## config.mk

```make
export PLATFORM = asap7
export DESIGN_NAME = fifo_read_ctrl
export DESIGN_NICKNAME = d
export VERILOG_FILES = /design/src/rtl/fifo_read_ctrl.sv
export SDC_FILE = /design/constraint.sdc
export NUM_CORES = 1
export LEC_CHECK = 0
export ABC_AREA = 1
export BUFFER_PORTS_ARGS = -buffer_cell BUFx3_ASAP7_75t_R
export CAP_MARGIN = 20
export CORE_ASPECT_RATIO = 0.8
export CORE_MARGIN = 1
export CORE_UTILIZATION = 52
export CORNER = WC
export CTS_CLUSTER_DIAMETER = 50
export DETAILED_ROUTE_END_ITERATION = 12
export HOLD_SLACK_MARGIN = 12.0
export PLACE_DENSITY_LB_ADDON = 0.1
export SLEW_MARGIN = 20
export SYNTH_ARGS = -nofsm -noshare
export SYNTH_HDL_FRONTEND = slang
export SYNTH_SLANG_ARGS = --single-unit
export TNS_END_PERCENT = 50
```

## constraint.sdc

```tcl
# times in ps, capacitances in fF
create_clock -name clk -period 405 [get_ports clk]
set_clock_uncertainty 5 [all_clocks]
set_input_delay 20.25 -clock clk [delete_from_list [all_inputs] [get_ports clk]]
set_output_delay 20.25 -clock clk [all_outputs]
set_load 10 [all_outputs]
```

## src/rtl/fifo_read_ctrl.sv

```systemverilog
// -----------------------------------------------------------------------------
// fifo_read_ctrl
//
// Read-side controller for a synchronous FIFO. On a start command it drains
// burst_len words from the FIFO read port and presents them on a valid/ready
// output stream. A 2-entry skid buffer absorbs the FIFO's 1-cycle read
// latency, so downstream backpressure never loses data and no read is ever
// issued to an empty FIFO.
//
// Handshake: a word moves on the m_* stream in every cycle where m_valid and
// m_ready are both 1 at the rising edge. m_valid never depends on m_ready.
// While m_valid=1 and m_ready=0, m_data and m_last hold stable.
//
// Ports:
//   clk            clock, rising edge
//   rst            synchronous, active-high reset
//   start          1-cycle burst request, sampled only in IDLE
//   burst_len      words to read, sampled with start (1..BURST_MAX is legal)
//   abort          terminates the active burst (honoured only in READ)
//   fifo_rd_en     FIFO read enable (combinational)
//   fifo_data_out  FIFO read data, valid 1 cycle after fifo_rd_en is sampled
//   fifo_empty     FIFO empty flag
//   m_valid        output word valid
//   m_data         output word (skid buffer head)
//   m_last         final word of the burst, qualified by m_valid
//   m_ready        downstream accept
//   busy           high in READ or FLUSH
//   done           1-cycle pulse when a burst completes or an abort finishes
//   err            1-cycle pulse when a start is rejected
//   words_done     words transferred on m_* in the current or last burst
//   dbg_state      current FSM state (0=IDLE, 1=READ, 2=FLUSH)
// -----------------------------------------------------------------------------
module fifo_read_ctrl #(
   parameter int DATA_WIDTH = 16,
   parameter int BURST_MAX  = 8,
   parameter int LEN_W      = 4
) (
   input  logic                  clk,
   input  logic                  rst,
   input  logic                  start,
   input  logic [LEN_W-1:0]      burst_len,
   input  logic                  abort,
   output logic                  fifo_rd_en,
   input  logic [DATA_WIDTH-1:0] fifo_data_out,
   input  logic                  fifo_empty,
   output logic                  m_valid,
   output logic [DATA_WIDTH-1:0] m_data,
   output logic                  m_last,
   input  logic                  m_ready,
   output logic                  busy,
   output logic                  done,
   output logic                  err,
   output logic [LEN_W-1:0]      words_done,
   output logic [1:0]            dbg_state
);

   typedef enum logic [1:0] {
      S_IDLE  = 2'd0,
      S_READ  = 2'd1,
      S_FLUSH = 2'd2
   } state_t;

   localparam logic [LEN_W-1:0] BURST_MAX_L = LEN_W'(BURST_MAX);
   localparam logic [LEN_W-1:0] ONE_L       = LEN_W'(1);

   state_t                 state;
   state_t                 state_nxt;

   logic [LEN_W-1:0]       issue_cnt;   // reads still to be issued
   logic [LEN_W-1:0]       xfer_cnt;    // words still to be transferred
   logic [LEN_W-1:0]       words_cnt;
   logic                   inflight;    // a read was issued last cycle
   logic [DATA_WIDTH-1:0]  buf0;        // skid buffer head
   logic [DATA_WIDTH-1:0]  buf1;        // skid buffer second entry
   logic [1:0]             buf_cnt;
   logic                   done_q;
   logic                   err_q;

   logic                   len_ok;
   logic                   accept_start;
   logic                   pop;
   logic                   push;
   logic                   final_xfer;
   logic                   room_ok;
   logic [2:0]             occ_sum;
   logic [2:0]             occ_lim;
   logic                   done_nxt;
   logic                   err_nxt;
   logic                   flush_buf;

   // ---------------------------------------------------------------------
   // Datapath decode
   // ---------------------------------------------------------------------
   assign len_ok       = (burst_len != '0) && (burst_len <= BURST_MAX_L);
   assign accept_start = (state == S_IDLE) && start && len_ok;

   // The buffer only drives the stream in READ; FLUSH hides whatever is left.
   assign m_valid    = (state == S_READ) && (buf_cnt != 2'd0);
   assign m_data     = buf0;
   assign m_last     = m_valid && (xfer_cnt == ONE_L);
   assign pop        = m_valid && m_ready;
   assign final_xfer = pop && (xfer_cnt == ONE_L);

   // A returning word is only kept while still reading; in FLUSH it is dropped.
   assign push = inflight && (state == S_READ);

   // Buffered plus in-flight words must stay at or below 2 after this cycle.
   // A pop in the same cycle frees a slot, which is what lets a new read go
   // out every cycle and sustain one word per cycle with m_ready held high.
   assign occ_sum = {1'b0, buf_cnt} + {2'b00, inflight};
   assign occ_lim = 3'd2 + {2'b00, pop};
   assign room_ok = (occ_sum < occ_lim);

   // Gated by rst so a reset cycle never consumes a FIFO word.
   assign fifo_rd_en = !rst && (state == S_READ) && !abort &&
                       (issue_cnt != '0) && !fifo_empty && room_ok;

   // An abort that coincides with the final transfer takes the normal done
   // path, so the buffer is only thrown away on a genuine abort.
   assign flush_buf = ((state == S_READ) && abort && !final_xfer) ||
                      (state == S_FLUSH);

   // ---------------------------------------------------------------------
   // FSM: next-state and pulse decode
   // ---------------------------------------------------------------------
   always_comb begin
      state_nxt = state;
      done_nxt  = 1'b0;
      err_nxt   = 1'b0;
      case (state)
         S_IDLE: begin
            if (start) begin
               if (len_ok) state_nxt = S_READ;
               else        err_nxt   = 1'b1;
            end
         end
         S_READ: begin
            if (final_xfer) begin
               state_nxt = S_IDLE;
               done_nxt  = 1'b1;
            end else if (abort) begin
               state_nxt = S_FLUSH;
            end
         end
         S_FLUSH: begin
            // Wait until no read can still be returning data.
            if (!inflight) begin
               state_nxt = S_IDLE;
               done_nxt  = 1'b1;
            end
         end
         default: begin
            state_nxt = S_IDLE;
         end
      endcase
   end

   // ---------------------------------------------------------------------
   // FSM state register and control counters
   // ---------------------------------------------------------------------
   always_ff @(posedge clk) begin
      if (rst) begin
         state     <= S_IDLE;
         issue_cnt <= '0;
         xfer_cnt  <= '0;
         words_cnt <= '0;
         inflight  <= 1'b0;
         done_q    <= 1'b0;
         err_q     <= 1'b0;
      end else begin
         state    <= state_nxt;
         done_q   <= done_nxt;
         err_q    <= err_nxt;
         inflight <= fifo_rd_en;

         if (accept_start) begin
            issue_cnt <= burst_len;
            xfer_cnt  <= burst_len;
            words_cnt <= '0;
         end else begin
            if (fifo_rd_en) issue_cnt <= issue_cnt - ONE_L;
            if (pop) begin
               xfer_cnt  <= xfer_cnt - ONE_L;
               words_cnt <= words_cnt + ONE_L;
            end
         end
      end
   end

   // ---------------------------------------------------------------------
   // 2-entry skid buffer. buf0 is always the head; a pop shifts buf1 down.
   // The occupancy rule above guarantees no push arrives when it is full.
   // ---------------------------------------------------------------------
   always_ff @(posedge clk) begin
      if (rst) begin
         buf0    <= '0;
         buf1    <= '0;
         buf_cnt <= 2'd0;
      end else if (flush_buf) begin
         buf_cnt <= 2'd0;
      end else begin
         case ({push, pop})
            2'b10: begin
               if (buf_cnt == 2'd0) buf0 <= fifo_data_out;
               else                 buf1 <= fifo_data_out;
               buf_cnt <= buf_cnt + 2'd1;
            end
            2'b01: begin
               buf0    <= buf1;
               buf_cnt <= buf_cnt - 2'd1;
            end
            2'b11: begin
               // Count unchanged; new word lands behind the remaining one.
               if (buf_cnt == 2'd1) begin
                  buf0 <= fifo_data_out;
               end else begin
                  buf0 <= buf1;
                  buf1 <= fifo_data_out;
               end
            end
            default: begin
            end
         endcase
      end
   end

   // ---------------------------------------------------------------------
   // Status outputs
   // ---------------------------------------------------------------------
   assign busy       = (state == S_READ) || (state == S_FLUSH);
   assign done       = done_q;
   assign err        = err_q;
   assign words_done = words_cnt;
   assign dbg_state  = state;

endmodule

```

==> results.cfg, run 1 <==
[outcome]
status = finished, violations left
violations = setup timing

[sta]
rsz0062_at_grt = yes
slew_violations = 0
report.final.hold_viol_count = 0
relSlewSlack_pct = 54.0
worst_pin_slew_ps = 147
period_needed_ps = 424
worst_slack_ps = -18.9
fin_crit_sh_pct = 105
setup_violations = 23
max_freq_mhz = 2360

[die]
start_util_pct = 53.6
die_w_um = 13.1
row_count = 32
dieHeight_um = 10.9
fp.dieArea_um2 = 142
core_um2 = 95.2
ios = 54

[layout]
drive_above_1_share_pct = 45.1
final_cells = 605
n_antenna_cell = 0
final_nets = 567
area_delta_synth_final_pct = 34.6

[yosys]
synth_xor_xnor_area_share_pct = 2.51
synthSimpleGateAreaFrac_pct = 24.2
yosysUniqueCellTypes = 32
synth_comb_area_leader = compound AO/OA/AOI/OAI gates
yosysSeqAreaShare_pct = 29.1
syn_nets = 408
synth_top_area_share_pct = 29.1
syn_area_um2 = 51.1
ys_warn_count = 1
synth-seq-cells = 51
synth_fa_ha_area_share_pct = 0
synth_cells = 382
synth_compound_area_share_pct = 31.2
synth.top_cells.by_area = DFFHQNx1, OAI21x1, AOI21x1
synth_top_area_cell = DFFHQNx1
avgSynthCellArea_um2 = 0.134

[flow_run]
drv_cap = 0

[pwr]
pwr-share-comb_pct = 23.4
clock_power_share_pct = 29.9
intPower_uw = 183
totalPowerFinal_uw = 256
power_density_mw_per_mm2 = 3730
switching_share_pct = 28.1
vdd_drop_max_uv = 2680
power_switching_uw = 71.9
seq_power_share_pct = 46.7
power.leakage_nw = 986

[placement]
gp_congestion = 0.532
dpl.cell_count = 507
dp_hpwl_um = 723
port_buffers = 53

[setup_path]
cp.required_ps = 380
reg2reg_slack_ps = -14
cp_num_buf_inv = 2
cp-end-kind = output port
critPathArrivalTime_ps = 399
max_stage_delay_ps = 99
critPathTopFamily = simple AND/OR/NAND/NOR gates
rr_worst_depth = 9
cp_max_fo = 5
crit_path_start_kind = flop
crit_path_cell_trace = BUFx3 > NAND2x2 > NOR3x2 > NAND3x1 > AOI21x1 > BUFx6f
slowest_stage = DFFHQNx1
worstSetupPathDepth = 6
path_class = flop to output port

[global_route]
grt_pass1_vias = 3588
grt_remaining_overflow = 0
grt_max_degree = 35
grt_pass1_wl_um = 1710
grt_use_total_pct = 9.32

[clocking]
clk_pin_slew_ps = 44
clk_latency_ps = 86
cts_tree = done
cts-root-buf = BUFx4
cts_sinks = 51
numCtsBuffers = 5
htree_levels = 2
cts.path.max_buffers = 2

[detailed_routing]
wl_m4_um = 84
via_per_inst = 6.35
dr.pass1.iters = 4
wl_per_cell_um = 1.74
drt-initial-drc-count = 45
vias = 3839
antenna_left = 0
routed_wl_um = 1050
routed-wl-m3_um = 464
drc = 0
wl_m2_um = 457

[hold_path]
hp-class = input port to flop
holdPathStages = 4
-- worst min-delay path, delay by kind of cell --
kind                   cells  cell delay, ps
buffers and inverters      3              90
AO/OA/AOI/OAI              1              19
-- power groups by stage --
stage          Clock, mW  Combinational (mW)  Sequential (mW)
4_1_cts           0.0772              0.0570            0.120
3_3_place_gp           0              0.0442            0.125
6_report          0.0766              0.0600            0.119
5_1_grt           0.0808              0.0625            0.120
3_5_place_dp           0              0.0444            0.125
2_1_floorplan          0              0.0338            0.125
-- synth_stat cells (all sizes together) --
cell / count
AND2: 9
AND3: 4
AND4: 1
AND5: 1
AO21: 6
AO22: 1
AOI21: 58
BUF: 26
DFFHQN: 51
INV: 63
NAND2: 14
NAND3: 40
NOR2: 20
NOR3: 5
OA21: 4
OA22: 1
OAI21: 68
OR2: 2
XNOR2: 2
XOR2: 6
-- worst paths after layout --
kind,start,endpoint
max,dbg_state[1],fifo_rd_en
min,rst,issue_cnt[1]
max reg2reg,dbg_state[1],m_data[8]
min reg2reg,m_data[4],m_data[4]
-- metrics by stage --
stage	instance area, µm²	utilization, %	hold WS (ps)	worst slack (ps)	TNS, ps
3_5_place_dp	58.2	61.1	55.2	-8.99	-169
2_1_floorplan	52.4	-	31.0	-75.1	-2055
4_1_cts	66.9	70.3	12.0	-38.9	-558
5_1_grt	68.7	72.2	12.0	-36.6	-606
6_report	68.7	72.2	13.2	-18.9	-225
3_3_place_gp	58.2	61.1	53.7	-3.95	-51.2
-- cell usage in the layout (no fill, tap or decap), drive strengths merged --
cell and instances:
AND4 1, AOI21 58, XNOR2 2, NOR2 20, OA22 1, OA21 4
NAND2 14, AND2 9, XOR2 6, OR2 2, DFFHQN 51, INV 65
AO22 1, NOR3 5, BUF 183, AND5 1, NAND3 40, OAI21 68
AND3 4, AO21 6
-- layer usage --
metal	part of all wire, %	track usage (%)
M4	8.0	2.52
M5	4.3	3.04
M7	0	0
M6	0	0
M3	44	16.6
M2	43	23.7
-- final cells by class --
cell class | instances | area (µm²)
Clock inverter | 1 | 0.0729
Fill cell | 481 | 26.4
Clock buffer | 6 | 0.948
Multi-Input combinational cell | 242 | 31.7
Tap cell | 64 | 1.87
Inverter | 63 | 3.15
Timing Repair inverter | 1 | 0.102
Timing Repair Buffer | 177 | 16.1
Sequential cell | 51 | 14.9
-- timing repair --
action / in CTS / in global routing
hold endpoints to repair: 45 / 2
setup buffers: 16 / 14
gates cloned: 6 / 1
hold buffers: 53 / 2
endpoints found under the setup margin: 41 / 44
pin swaps: 13 / 19
gates resized for setup: 42 / 11
-- cell families after synthesis --
group | Yosys count
compound gates | 138
xor+xnor | 8
flops | 51
buf+inv | 89
simple gates | 96
-- registers in the layout, summed over array words and instances (netlist names) --
register	count
done	1
m_data	16
xfer_cnt	4
err	1
issue_cnt	4
buf_cnt	2
inflight	1
dbg_state	2
buf1	16
words_done	4
Note: power is estimated with default switching activity, not from simulation.
==> run 2, diff against run 1 <==
- SKIP_LAST_GASP: unset -> 1
==> results.cfg, run 2 (synthesis gave the netlist of run 1 again) <==
[sta]
max_freq_mhz = 2370
relSlewSlack_pct = 54.8
setup_violations = 27
report.final.hold_viol_count = 0
whs_ps = 13.0
worst_pin_slew_ps = 145
rsz0062_at_grt = yes
worst_slack_ps = -16.9
fin_crit_sh_pct = 104
setup_tns_ps = -167
period_needed_ps = 422
slew_violations = 0

[die]
row_count = 32
dieHeight_um = 10.9
die_w_um = 13.1
start_util_pct = 53.6
ios = 54
fp.dieArea_um2 = 142
core_um2 = 95.2

[global_route]
grt_pass1_wl_um = 1720
grt_remaining_overflow = 0
grt_max_degree = 35
grt_pass1_vias = 3602
grt_use_total_pct = 9.35

[setup_path]
cp.required_ps = 380
path_class = flop to output port
crit_path_start_kind = flop
crit_path_cell_trace = BUFx3 > NAND2x2 > NOR3x2 > NAND3x1 > AOI21x1 > BUFx6f
cp_max_fo = 5
max_stage_delay_ps = 99
slowest_stage = DFFHQNx1
cp-end-kind = output port
critPathArrivalTime_ps = 397

[layout]
fin_area_um2 = 68.9
final_cells = 605
layout_commonest_cell = BUFx2
final_nets = 567
final_cell_mix = BUFx2, OAI21x1, AOI21x1, BUFx3, INVx1
fill_cells = 480
area_delta_synth_final_pct = 34.9
drive_above_1_share_pct = 44.9
utilization_pct = 72.4
n_antenna_cell = 0

[flow_run]
drv_cap = 0

[detailed_routing]
dr.pass1.iters = 3
wl_m2_um = 456
wl_per_cell_um = 1.75
routed_wl_um = 1060
drc = 0
vias = 3862
drt-initial-drc-count = 52
via_per_inst = 6.38
antenna_left = 0
routed-wl-m3_um = 466
wl_m4_um = 90

[hold_path]
hp-class = input port to flop

[pwr]
power_density_mw_per_mm2 = 3720
totalPowerFinal_uw = 256
vdd_drop_max_uv = 2580
power.leakage_nw = 989

[clocking]
cts_sinks = 51
cts_tree = done
clk_latency_ps = 86
cts-root-buf = BUFx4
clk_pin_slew_ps = 44
cts.path.max_buffers = 2
numCtsBuffers = 5
htree_levels = 2

[placement]
port_buffers = 53
placed_area_um2 = 58.2
gp_congestion = 0.532
post-place-ws_ps = -8.99
dp_hpwl_um = 723
dpl.cell_count = 507

[outcome]
status = finished, violations left
violations = setup timing
## run 2: changes by cell type in the layout (fill, tap and decap cells not counted)
cell     previous run  this run
AND3x1              3         4
BUFx12f             6         7
BUFx2              97        95
BUFx6f             12        13
BUFx3              57        58
BUFx10              1         0
AND3x2              1         0
## run 2: final timing paths
check | startpoint | to | slack, ps | cells after the start
worst max-delay path | dbg_state[1] | fifo_rd_en | -17 | 6
worst min register to register | m_data[4] | m_data[4] | 88 | 3
worst min-delay path | fifo_data_out[5] | m_data[5] | 13 | 6
worst max register to register | buf_cnt[1] | buf1[7] | -13 | 10
## run 2: layer usage
| layer | part of all wire (%) | vias to the layer above | GRT usage, % |
|---|---|---|---|
| M1 | - | 1551 | - |
| M2 | 43 | 2091 | 23.9 |
| M3 | 44 | 186 | 16.6 |
| M4 | 8.5 | 34 | 2.54 |
| M5 | 3.9 | 0 | 3.04 |
| M6 | 0 | 0 | 0 |
| M7 | 0 | - | 0 |
## run 2: area by class of cell
| type | count | area (µm²) | area share [%] |
|---|---|---|---|
| Clock buffer | 6 | 0.948 | 1.38 |
| Clock inverter | 1 | 0.0729 | 0.106 |
| Inverter | 63 | 3.15 | 4.57 |
| Multi-Input combinational cell | 242 | 31.7 | 46.0 |
| Sequential cell | 51 | 14.9 | 21.6 |
| Tap cell | 64 | 1.87 | 2.71 |
| Timing Repair Buffer | 177 | 16.2 | 23.5 |
| Timing Repair inverter | 1 | 0.102 | 0.148 |
## run 2: timing repair
action	4_1_cts	5_1_grt
hold endpoints to repair	45	1
setup endpoints to repair	41	44
setup buffers	16	15
cloned	6	1
gates resized for setup	37	14
hold buffers	53	1
pin swaps	10	17
## run 2: worst max-delay path, delay by kind of cell, from the launching register on
| family | cells | cell delay (ps) |
|---|---|---|
| and+or+nand+nor | 3 | 100 |
| buffers and inverters | 2 | 84 |
| DFF | 1 | 99 |
| AOI/OAI and AO/OA | 1 | 27 |
## run 2: where the power goes
part           internal (mW)  leakage [nW]  total [mW]  switching (mW)
clock network         0.0378          19.2      0.0761          0.0383
logic                 0.0274           841      0.0605          0.0323
registers              0.118           129       0.119        0.000940
==> run 3, diff against run 2 <==
- CORE_ASPECT_RATIO: 0.8 -> unset
==> results.cfg, run 3 (synthesis gave the netlist of run 1 again) <==
[sta]
fin_crit_sh_pct = 108
setup_violations = 40
setup_tns_ps = -864
whs_ps = 13.9
worst_slack_ps = -31.9
worst_pin_slew_ps = 243
relSlewSlack_pct = 24.1
period_needed_ps = 437
report.final.hold_viol_count = 0
slew_violations = 0
rsz0062_at_grt = yes
max_freq_mhz = 2290

[die]
ios = 54
dieHeight_um = 11.9
die_w_um = 11.9
row_count = 36
core_um2 = 96.1
fp.dieArea_um2 = 142
start_util_pct = 53.2

[clocking]
cts_tree = done
numCtsBuffers = 5
cts_sinks = 51
cts.path.max_buffers = 2
htree_levels = 2
cts-root-buf = BUFx2
clk_pin_slew_ps = 71
clk_latency_ps = 88

[hold_path]
worstHoldStart = fifo_data_out[13]
hold_end = buf1[13]
holdPathStages = 5
hp-class = input port to flop

[setup_path]
r2r_start = dbg_state[1]
r2r_end = m_data[15]
cpMostUsedCell = BUFx6f
slowest_stage = DFFHQNx1
crit_path_cell_trace = INVx3 > NOR2x2 > BUFx6f > NAND3x2 > NOR2x1 > INVx2 > AOI21x1 > BUFx6f
critPathArrivalTime_ps = 412
reg2reg_slack_ps = -28
cp_max_fo = 3
cp-end-kind = output port
rr_worst_depth = 10
path_class = flop to output port
crit_path_start_kind = flop
cp.required_ps = 380
max_stage_delay_ps = 112

[layout]
n_antenna_cell = 0
final_nets = 566
area_delta_synth_final_pct = 33.5
fill_cells = 470
final_cells = 613
drive_above_1_share_pct = 44.5
utilization_pct = 70.9
register_area_um2 = 14.9
layout_commonest_cell = BUFx2
multiInputGateArea_um2 = 31.4
final_cell_mix = BUFx2, OAI21x1, BUFx3, AOI21x1, INVx1

[detailed_routing]
antenna_left = 0
drt-initial-drc-count = 63
dr.pass1.iters = 3
via_per_inst = 6.03
drc = 0
wl_per_cell_um = 1.62
routed_wl_um = 995
vias = 3699

[global_route]
grt_remaining_overflow = 0
grt_pass1_wl_um = 1670
grt_use_total_pct = 9.15
grt_max_degree = 36
grt_pass1_vias = 3690

[placement]
gp_congestion = 0.537
dp_hpwl_um = 680
port_buffers = 53
dpl.cell_count = 523
post-place-ws_ps = -4.90

[outcome]
status = finished, violations left
violations = setup timing

[pwr]
power.leakage_nw = 955
power_density_mw_per_mm2 = 3480
vdd_drop_max_uv = 1390

[flow_run]
drv_cap = 0
run 3: how the worst max path moves through the flow:
stage,from,endpoint,slack (ps),cells after the start
after floorplan,dbg_state[1],issue_cnt[0],-75,8
after global placement,buf_cnt[0],m_data[1],-5,7
after detailed placement,buf_cnt[0],m_data[1],-5,7
after CTS,dbg_state[1],fifo_rd_en,-33,7
after global routing,dbg_state[1],fifo_rd_en,-52,8
final,dbg_state[1],fifo_rd_en,-32,8
run 3: timing repair:
action                                  4_1_cts  5_1_grt
hold endpoints to repair                     46        5
cloned                                        3        1
endpoints found under the setup margin       38       47
resized for setup                            28        8
hold buffers                                 58        5
pin swaps                                     9        1
setup buffers                                13        2
run 3: power breakdown:
group | switching [mW] | internal (mW) | leakage, nW
logic | 0.0310 | 0.0270 | 815
registers | 0.00111 | 0.119 | 129
clock network | 0.0367 | 0.0218 | 10.8
run 3: routing by layer:
layer  share of wire [%]  up-vias  track usage [%]  routed length, µm
M2                    36     1966             18.6                356
M1                     -     1552                -                  -
M6                     0        0                0                  0
M3                    55      143             20.9                549
M7                     0        -                0                  0
M4                   5.8       38             2.08                 58
M5                   3.2        0             2.37                 32
run 3: critical path: cells and delay by family, from the launching register on:
kind	cells	cell delay, ps
buf+inv	4	118
flops	1	112
simple gates	3	63
compound gates	1	29
run 3: area by class of cell:
class / count / share of cell area, %
Timing Repair Buffer: 177 / 23.4
Sequential cell: 51 / 21.8
Multi-Input combinational cell: 242 / 46.0
Tap cell: 72 / 3.08
Inverter: 63 / 4.60
Clock buffer: 8 / 1.05
run 3: through the flow:
step                      total power [mW]  cell area (µm²)
after detailed placement             0.170             59.3
after global placement               0.169             59.3
after floorplan                      0.159             52.4
after global routing                 0.244             68.1
after CTS                            0.237             67.1
final                                0.237             68.1
